### src/rtl/sipo_frame_rx.sv
`default_nettype none
// sipo_frame_rx: start/data/parity/stop serial frame receiver with a one-word
// valid/ready output stage. Reception keeps running while a word waits for the consumer.
module sipo_frame_rx #(
   parameter int WIDTH      = 8,
   parameter int PARITY_EN  = 1,
   parameter int PARITY_ODD = 0,
   parameter int LSB_FIRST  = 1
) (
   input  logic             CLK,
   input  logic             CLR,
   input  logic             SER_IN,
   input  logic             BIT_EN,
   input  logic             RDY,
   output logic [WIDTH-1:0] DATA,
   output logic             VALID,
   output logic             PAR_ERR,
   output logic             FRM_ERR,
   output logic             OVR,
   output logic             BUSY
);
   localparam int   CW      = $clog2(WIDTH + 1);
   localparam logic ODD_BIT = PARITY_ODD[0];

   typedef enum logic [1:0] {
      IDLE      = 2'd0,
      RX_DATA   = 2'd1,
      RX_PARITY = 2'd2,
      RX_STOP   = 2'd3
   } state_t;

   state_t           state, state_nxt;
   logic [CW-1:0]    bit_cnt, bit_cnt_nxt;
   logic [WIDTH-1:0] shift_reg, shift_nxt, shifted;
   logic             par_err_q, par_err_nxt;
   logic             stop_strobe;
   logic             load, drop, xfer;

   always_ff @(posedge CLK or negedge CLR) begin
      if (!CLR) begin
         state     <= IDLE;
         bit_cnt   <= '0;
         shift_reg <= '0;
         par_err_q <= 1'b0;
      end else begin
         state     <= state_nxt;
         bit_cnt   <= bit_cnt_nxt;
         shift_reg <= shift_nxt;
         par_err_q <= par_err_nxt;
      end
   end

   // Shifting the whole register keeps WIDTH=1 legal in both bit orders.
   always_comb begin
      if (LSB_FIRST != 0) begin
         shifted            = shift_reg >> 1;
         shifted[WIDTH-1]   = SER_IN;
      end else begin
         shifted            = shift_reg << 1;
         shifted[0]         = SER_IN;
      end
   end

   always_comb begin
      state_nxt   = state;
      bit_cnt_nxt = bit_cnt;
      shift_nxt   = shift_reg;
      par_err_nxt = par_err_q;
      stop_strobe = 1'b0;
      if (BIT_EN) begin
         case (state)
            IDLE: begin
               if (!SER_IN) begin
                  state_nxt   = RX_DATA;
                  bit_cnt_nxt = '0;
               end
            end
            RX_DATA: begin
               shift_nxt   = shifted;
               bit_cnt_nxt = bit_cnt + CW'(1);
               if (bit_cnt == CW'(WIDTH - 1))
                  state_nxt = (PARITY_EN != 0) ? RX_PARITY : RX_STOP;
            end
            RX_PARITY: begin
               par_err_nxt = ((^shift_reg) ^ SER_IN) != ODD_BIT;
               state_nxt   = RX_STOP;
            end
            RX_STOP: begin
               // A low stop bit is a framing error only; no resync on it.
               stop_strobe = 1'b1;
               state_nxt   = IDLE;
            end
            default: state_nxt = IDLE;
         endcase
      end
   end

   assign xfer = VALID && RDY;
   assign load = stop_strobe && (!VALID || RDY);
   assign drop = stop_strobe && VALID && !RDY;

   always_ff @(posedge CLK or negedge CLR) begin
      if (!CLR) begin
         DATA    <= '0;
         VALID   <= 1'b0;
         PAR_ERR <= 1'b0;
         FRM_ERR <= 1'b0;
         OVR     <= 1'b0;
      end else begin
         if (load) begin
            DATA    <= shift_reg;
            PAR_ERR <= (PARITY_EN != 0) ? par_err_q : 1'b0;
            FRM_ERR <= ~SER_IN;
            VALID   <= 1'b1;
         end else if (xfer) begin
            VALID   <= 1'b0;
         end
         if (drop)
            OVR <= 1'b1;
         else if (xfer)
            OVR <= 1'b0;
      end
   end

   assign BUSY = (state != IDLE);
endmodule
`default_nettype wire
### config.mk
export PLATFORM = ihp-sg13g2
export DESIGN_NAME = sipo_frame_rx
export DESIGN_NICKNAME = d
export VERILOG_FILES = /design/src/rtl/sipo_frame_rx.sv
export SDC_FILE = /design/constraint.sdc
export NUM_CORES = 1
export LEC_CHECK = 0
export ABC_AREA = 1
export BUFFER_PORTS_ARGS = -buffer_cell sg13g2_buf_2
export CAP_MARGIN = 20
export CORE_MARGIN = 20
export CORE_UTILIZATION = 50
export DETAILED_ROUTE_END_ITERATION = 10
export HOLD_SLACK_MARGIN = 0.08
export PLACE_DENSITY = 0.73
export SYNTH_ARGS = -nofsm -noshare
export SYNTH_HDL_FRONTEND = slang
export SYNTH_SLANG_ARGS = --single-unit
### constraint.sdc
create_clock -name CLK -period 2.16 [get_ports CLK]
set_clock_uncertainty 0.15 [all_clocks]
set_input_delay 0.216 -clock CLK [delete_from_list [all_inputs] [get_ports CLK]]
set_output_delay 0.216 -clock CLK [all_outputs]
set_load 0.1 [all_outputs]
## After elaboration in Yosys (flattened, before gate mapping)

Cells that the tools add are included.

- Add/sub/neg operators: 1
- Equal/unequal tests: 6
- Muxes and demuxes: 10
- Bitwise operators: 2
- Reduce and logical (&&, ||, !) cells: 17

Operators by type and width:

| operator | count |
|---|---|
| $pmux 2 s4 | 1 |
| $pmux 4 s2 | 1 |
| $reduce_bool 2->1 | 4 |
| $reduce_xor 8->1 | 1 |
| $reduce_and 3->1 | 2 |
| $mux 1 | 5 |
| $add 4x1->4 const B | 1 |
| $eq 2x2->1 const B | 2 |
| $eq 4x3->1 const B | 1 |
| $logic_and 1x1->1 | 4 |
| $mux 2 | 2 |
| $mux 4 | 1 |
| $ne 2x2->1 const B | 2 |
| $reduce_and 2->1 | 2 |
| $eq 2x1->1 const B | 1 |
| $logic_not 1->1 | 2 |
| $logic_not 2->1 | 1 |
| $logic_or 1x1->1 | 1 |
| $not 1->1 | 1 |
| $xor 1x1->1 | 1 |

- Flip-flop bits (word level): 27
- Bits of input ports: 5
- Output and inout bits: 13
- Word-level logic and storage cells: 45

## Depth between registers and ports, before layout

Gate-level depths: netlist of run 1.

- Depth in word-level cells: 6
- Gate-level depth with buffers: 11
- Gate-level depth less buffers: 11

## Worst setup path before layout of run 1

Ideal clock, no wire load.

- Kind: register -> register
- Start: register VALID
- End: register FRM_ERR
- Library setup time: 0.127 ns
- Data arrival time: 0.965 ns
- Required time: 1.883 ns
- Slack: 0.919 ns
- Stages on the path, launching flop included: 6
- Buffers on the path: 1
- Clock period less this slack: 1.241 ns
- Path through: dfrbpq_1 -> nand2b_1 -> nand2_2 -> buf_4 -> nand2_1 -> o21ai_1

- Cells in the longest elaborated chain, start to end: 3

Ends and longest elaborated chain:

| item | line | source |
|---|---|---|
| start, declared | 16 | `output logic VALID,` |
| start signal, assigned | 105 | `VALID <= 1'b0;` |
| start signal, assigned | 114 | `VALID <= 1'b1;` |
| start signal, assigned | 116 | `VALID <= 1'b0;` |
| $logic_not 1->1 | 99 | `assign load = stop_strobe && (!VALID \|\| RDY);` |
| $logic_or 1x1->1 | 99 |  |
| $logic_and 1x1->1 | 99 |  |
| end signal, assigned | 113 | `FRM_ERR <= ~SER_IN;` |
| end, declared | 18 | `output logic FRM_ERR,` |

Every way passes these cells.
A chain may end at the register's enable or synchronous reset.

## Worst setup path after layout of run 1

- Start: input BIT_EN
- End: register shift_reg[6]

- Cells in the longest elaborated chain, start to end: 1

Ends and longest elaborated chain:

| item | line | source |
|---|---|---|
| start, declared | 13 | `input logic BIT_EN,` |
| $reduce_and 2->1 (no source line) | n/a |  |
| end signal, assigned | 48 | `shift_reg <= shift_nxt;` |
| end, declared | 34 | `logic [WIDTH-1:0] shift_reg, shift_nxt, shifted;` |

Every way passes these cells.

==> qor.yml, run 1 <==
floorplanning:
  die_h_um: 107
  start_util: 0.524
  die-width_um: 107
  rows: 17
  core_um2: 4290
  dieArea_um2: 11500
  ios: 18
  nWellTaps: 0
place:
  hpwl_um: 2800
  gp_congestion: 0.473
  io_buffers: 17
  pre_cts_slack_ns: 0.939
  postPlaceCellArea_um2: 2410
flow_run:
  drv_cap: 0
layout:
  nets: 173
  post-route-cell-area_um2: 2530
  final_common_cell: "nand2_1"
  layout_common_cells: "34 x nand2_1, 27 x dfrbpq_1, 22 x buf_2"
  fillers: 230
  fin_util: 0.590
  diodes: 0
  syn2layout_area_growth_pct: 12.6
  drive_gt1_frac: 0.192
synth:
  synth.area.top_cells: "dfrbpq_1 59%, nand2_1 11%, o21ai_1 7.7%"
  avgSynthCellArea_um2: 16.7
  synth_top_area_share: 0.588
  synthesis.area_um2: 2250
  ys_seq_elements: 27
  seq_area_frac_synth: 0.588
  ys_types: 20
  synthCells: 135
  synth_top_cell_by_area: "dfrbpq_1"
  syn_nets: 140
  yosys_warnings: 1
route:
  totalWireLength_um: 3480
  wl_per_cell_um: 20.8
  ant_nets: 0
  drt-metal2-wl_um: 2210
  metal3WireLength_um: 1260
  vias: 900
  drt_iter0_drc: 95
  drc_errors: 0
  via_per_inst: 5.39
  dr.pass1.iters: 4
  dr_wl_metal4_um: 9
cts:
  clk_pin_slew_ns: 0.08
  cts_hold_buf: 3
  clk_latency_ns: 0.21
  cts_tree: "built"
  cts-root-buf: "buf_2"
  cts_buffers: 5
  cts_resized: 0
  h-tree-depth: 2
  clock_path_buffers: 2
  clock-sinks: 27
  post-cts-setup-buffers: 0
worst_hold_path:
  hp-start: "OVR"
  hold_path_class: "flop to flop"
global_route:
  antenna_found_initial: 0
  grt_start_max_net_pins: 9
  track_usage: 0.0467
  grt_pass1_vias: 932
  grt_overflow: 0
  grt_pass1_wl_um: 5600
timing:
  layout_setup_ws_ns: 0.807
  slew_headroom: 0.905
  rsz0062_at_grt: "no"
  final_max_slew_viol_count: 0
  period_share: 0.627
  hold_viol_final: 0
  final.setup.tns_ns: 0
  setup_viol: 0
  fmax_mhz: 739
  worstMarginPinSlew_ns: 0.238
  post-route-min-period_ns: 1.35
  drv_fanout: 0
worst_setup_path:
  worstSetupPathType: "primary input to flop"
  cp.arrival_ns: 1.28
  end_kind: "flop"
  cp_max_fo: 8
  start_kind: "primary input"
  reg2reg_from: "state[0]"
  cp.required_ns: 2.09
  crit_start: "BIT_EN"
pwr:
  p_leak_nw: 122
  power_density_nw_per_um2: 807
  irDropWorstVdd_mv: 4.45
  power_mw: 2.04
outcome:
  status: "finished, final reports clean"
## logic make-up (layout without fill, tap and decap cells)
family          Yosys count  after routing  share of synthesized area
buf+inv                  24             56                     0.0751
mux                       2              2                     0.0161
flops                    27             27                      0.588
simple gates             50             50                      0.177
xor+xnor                  5              5                     0.0323
compound gates           27             27                      0.111
## report_power, final
group / internal, mW / switching [mW]
combinational: 0.222 / 0.611
sequential: 0.974 / 0.0912
clock: 0.0479 / 0.0979
## Yosys cell counts
cell	instances
nand2_1	34
dfrbpq_1	27
o21ai_1	19
inv_1	18
a21oi_1	6
nor2_1	6
nor2_2	4
xnor2_1	4
inv_2	3
nand3_1	3
mux2_1	2
a21o_1	1
a22oi_1	1
buf_4	1
buf_8	1
inv_4	1
nand2_2	1
nand2b_1	1
nor3_2	1
xor2_1	1
## final timing paths
path / cells past startpoint / endpoint / slack (ns)
min reg2reg: 2 / OVR / 0.15
min in group asynchronous: 2 / DATA[5] / 0.46
max in group asynchronous: 4 / shift_reg[1] / 0.93
min: 2 / OVR / 0.15
max reg2reg: 8 / shift_reg[6] / 0.90
max: 8 / shift_reg[6] / 0.81
## per-stage QoR
step | std cells | hold slack (ns)
floorplan | 135 | 0.121
global placement | 157 | 0.120
detailed placement | 157 | 0.125
CTS | 166 | 0.0895
global route | 167 | 0.169
finish | 167 | 0.145
## worst max-delay path, cell delays in order
cell and delay (ns):
dlygate4sd3_1 0.35, buf_2 0.09, inv_1 0.06, nor2_2 0.09
buf_1 0.16, buf_1 0.18, nand2_1 0.08, o21ai_1 0.05
## layer usage
metal,GRT usage,part of all wire
Metal2,0.132,0.63
Metal3,0.0637,0.36
Metal4,0,0.0026
Metal5,0,0
## cell type report
type	instances	area, µm²	share of cell area
Sequential cell	27	1320	0.523
Inverter	22	131	0.0516
Clock buffer	5	45.4	0.0179
Clock inverter	1	5.44	0.00215
Timing Repair Buffer	28	270	0.107
Multi-Input combinational cell	84	757	0.299
(Power assumes the default switching activity.)
==> run 2, diff against run 1 <==
ABC_AREA = 0   (was 1)
clock period = 1.4 ns   (was 2.16 ns; I/O delays follow)
==> qor.yml, run 2 <==
flow_run:
  drv_cap: 0  # unchanged
route:
  totalWireLength_um: 3050  # -12%
  vias: 770  # -14%
  drc_errors: 0  # unchanged
  via_per_inst: 5.88  # +9.1%
  wl_per_cell_um: 23.3  # +12%
  drt_iter0_drc: 30  # -68%
  ant_nets: 0  # unchanged
  dr.pass1.iters: 4  # unchanged
worst_setup_path:
  cp.required_ns: 1.33  # -0.76 ns
  end_kind: "flop"
  timing.critical_path.mode_cell: "buf_2"
  cp_top_family: "buffers and inverters"
  slowest_stage: "dlygate4sd3_1"
  cpPeakStageDelay_ns: 0.34  # about the same
  crit_path_cell_trace: "dlygate4sd3_1 > buf_2 > nand3_1 > nor2b_1 > buf_2 > mux2_2"
  cp_max_fo: 8  # unchanged
  cp.arrival_ns: 1.25  # -0.03 ns
  start_kind: "primary input"
  path_buf_inv: 3  # -2
  worstSetupPathType: "primary input to flop"
synth:
  ys.flop_type: "dfrbpq_1"
  synthesis.area_um2: 2180  # -3.1%
  synth.area.top_cells: "dfrbpq_1 61%, mux2_1 13%, xnor2_1 5.3%"
  synth_top_cell_by_area: "dfrbpq_1"
  avgSynthCellArea_um2: 22.0  # +32%
  synth_top_area_share: 0.608  # +0.0192
  yosys_warnings: 1  # unchanged
  synthCells: 99  # -27%
  yosysMostFrequentCell: "dfrbpq_1"
  seq_area_frac_synth: 0.608  # +0.0192
  syn_nets: 104  # -26%
  ys_seq_elements: 27  # unchanged
  synthTopCellsByCount: "27 x dfrbpq_1, 15 x mux2_1, 10 x o21ai_1"
  ys_types: 20  # unchanged
timing:
  hold_viol_final: 0  # unchanged
  slew_headroom: 0.914  # +0.00875
  period_share: 0.942
  drv_fanout: 0  # unchanged
  post-route-min-period_ns: 1.32
  fmax_mhz: 758
  setup_viol: 0  # unchanged
  final_max_slew_viol_count: 0  # unchanged
  rsz0062_at_grt: "no"
  worstMarginPinSlew_ns: 0.216  # -0.0219 ns
  final.setup.tns_ns: 0  # unchanged
cts:
  clk_pin_slew_ns: 0.08  # about the same
  clock_path_buffers: 2  # unchanged
  cts-root-buf: "buf_2"
  cts_resized: 0  # unchanged
  cts_buffers: 5  # unchanged
  h-tree-depth: 2  # unchanged
  cts_tree: "built"
  clock-sinks: 27  # unchanged
  clk_latency_ns: 0.20  # about the same
global_route:
  antenna_found_initial: 0  # unchanged
  grt_overflow: 0  # unchanged
  grt_start_max_net_pins: 9  # unchanged
  track_usage: 0.0412  # -0.00547
  grt_pass1_wl_um: 4890  # -13%
  grt_pass1_vias: 804  # -14%
layout:
  diodes: 0  # unchanged
  nets: 137  # -21%
  fin_util: 0.622  # +0.0319
  syn2layout_area_growth_pct: 13.7
  drive_gt1_frac: 0.214  # +0.0221
  layout_common_cells: "27 x dfrbpq_1, 24 x buf_2, 15 x mux2_1"
  final_common_cell: "dfrbpq_1"
floorplanning:
  nWellTaps: 0  # unchanged
  start_util: 0.547  # +0.0231
  die-width_um: 106  # -0.99%
  die_h_um: 106  # -0.99%
  dieArea_um2: 11200  # -2.0%
  rows: 16  # -1
  core_um2: 3980  # -7.2%
  ios: 18  # unchanged
outcome:
  status: "finished, final reports clean"
pwr:
  p_leak_nw: 108  # -12%
  power_density_nw_per_um2: 1240  # +54%
  irDropWorstVdd_mv: 6.14  # +38%
place:
  io_buffers: 17  # unchanged
  gp_congestion: 0.479  # +1.2%
  hpwl_um: 2330  # -17%
worst_hold_path:
  hold_path_class: "flop to flop"
## run 2: cell types whose count changed after synthesis, sizes merged, moves of 2 or more
cell / before / now
nor2b: 0 / 3
nand2: 35 / 9
a22oi: 1 / 4
xnor2: 4 / 8
inv: 22 / 6
nor2: 10 / 1
o21ai: 19 / 10
nand2b: 1 / 3
a21oi: 6 / 0
mux2: 2 / 17
## run 2: cell type report
cell class                 instances  area, µm²
clock buffer                       5       45.4
clock inverter                     1       5.44
fill                             203       1500
inverter                           6       32.7
multi-input combinational         63        778
sequential                        27       1320
timing repair buffer              29        290
## run 2: worst paths after layout
path                           start            to  slack (ns)  cells after the start
max                           BIT_EN       DATA[0]        0.08                      6
min                        par_err_q     par_err_q        0.14                      2
max reg2reg                 state[1]       DATA[0]        0.17                      4
min reg2reg                par_err_q     par_err_q        0.14                      2
max in group asynchronous        CLR       DATA[0]        0.43                      3
min in group asynchronous        CLR  shift_reg[0]        0.39                      2
## run 2: kinds of logic (layout without fill, tap and decap cells)
family / count (synthesis) / count (layout) / synth area share
compound gates: 15 / 15 / 0.0674
xor+xnor: 8 / 8 / 0.0533
buf+inv: 9 / 41 / 0.0350
flops: 27 / 27 / 0.608
mux: 17 / 17 / 0.143
simple gates: 23 / 23 / 0.0933
## run 2: worst register-to-register path: stages (launching register included)
cell and delay [ns]:
dfrbpq_1 0.28, nand3_1 0.13, nor2b_1 0.16, buf_2 0.20, mux2_2 0.20
## run 2: through the flow
stage	hold slack, ns	std cells	setup slack (ns)	cell area [µm²]	power, mW
floorplan	0.0738	99	0.186	2180	2.65
global placement	0.122	120	0.230	2340	2.84
detailed placement	0.128	120	0.195	2340	2.87
CTS	0.150	131	0.0816	2470	3.10
global route	0.166	131	0.0140	2470	3.22
finish	0.145	131	0.0808	2470	3.08
## run 2: repair_timing
item,CTS,global route
setup endpoints to repair,0,0
setup buffers,0,0
hold buffers,5,0
endpoints found under the hold margin,11,0
## run 2: report_power, final
group / total, mW / switching, mW / internal [mW]
registers: 1.65 / 0.167 / 1.49
logic: 1.20 / 0.759 / 0.444
clock network: 0.222 / 0.147 / 0.0741
## run 2: layer usage
| layer | part of all wire | up-vias | wire length [µm] | GRT usage |
|---|---|---|---|---|
| Metal1 | - | 423 | - | - |
| Metal5 | 0 | - | 0 | 0 |
| Metal2 | 0.53 | 330 | 1620 | 0.103 |
| Metal3 | 0.46 | 17 | 1390 | 0.0662 |
| Metal4 | 0.014 | 0 | 44 | 0 |
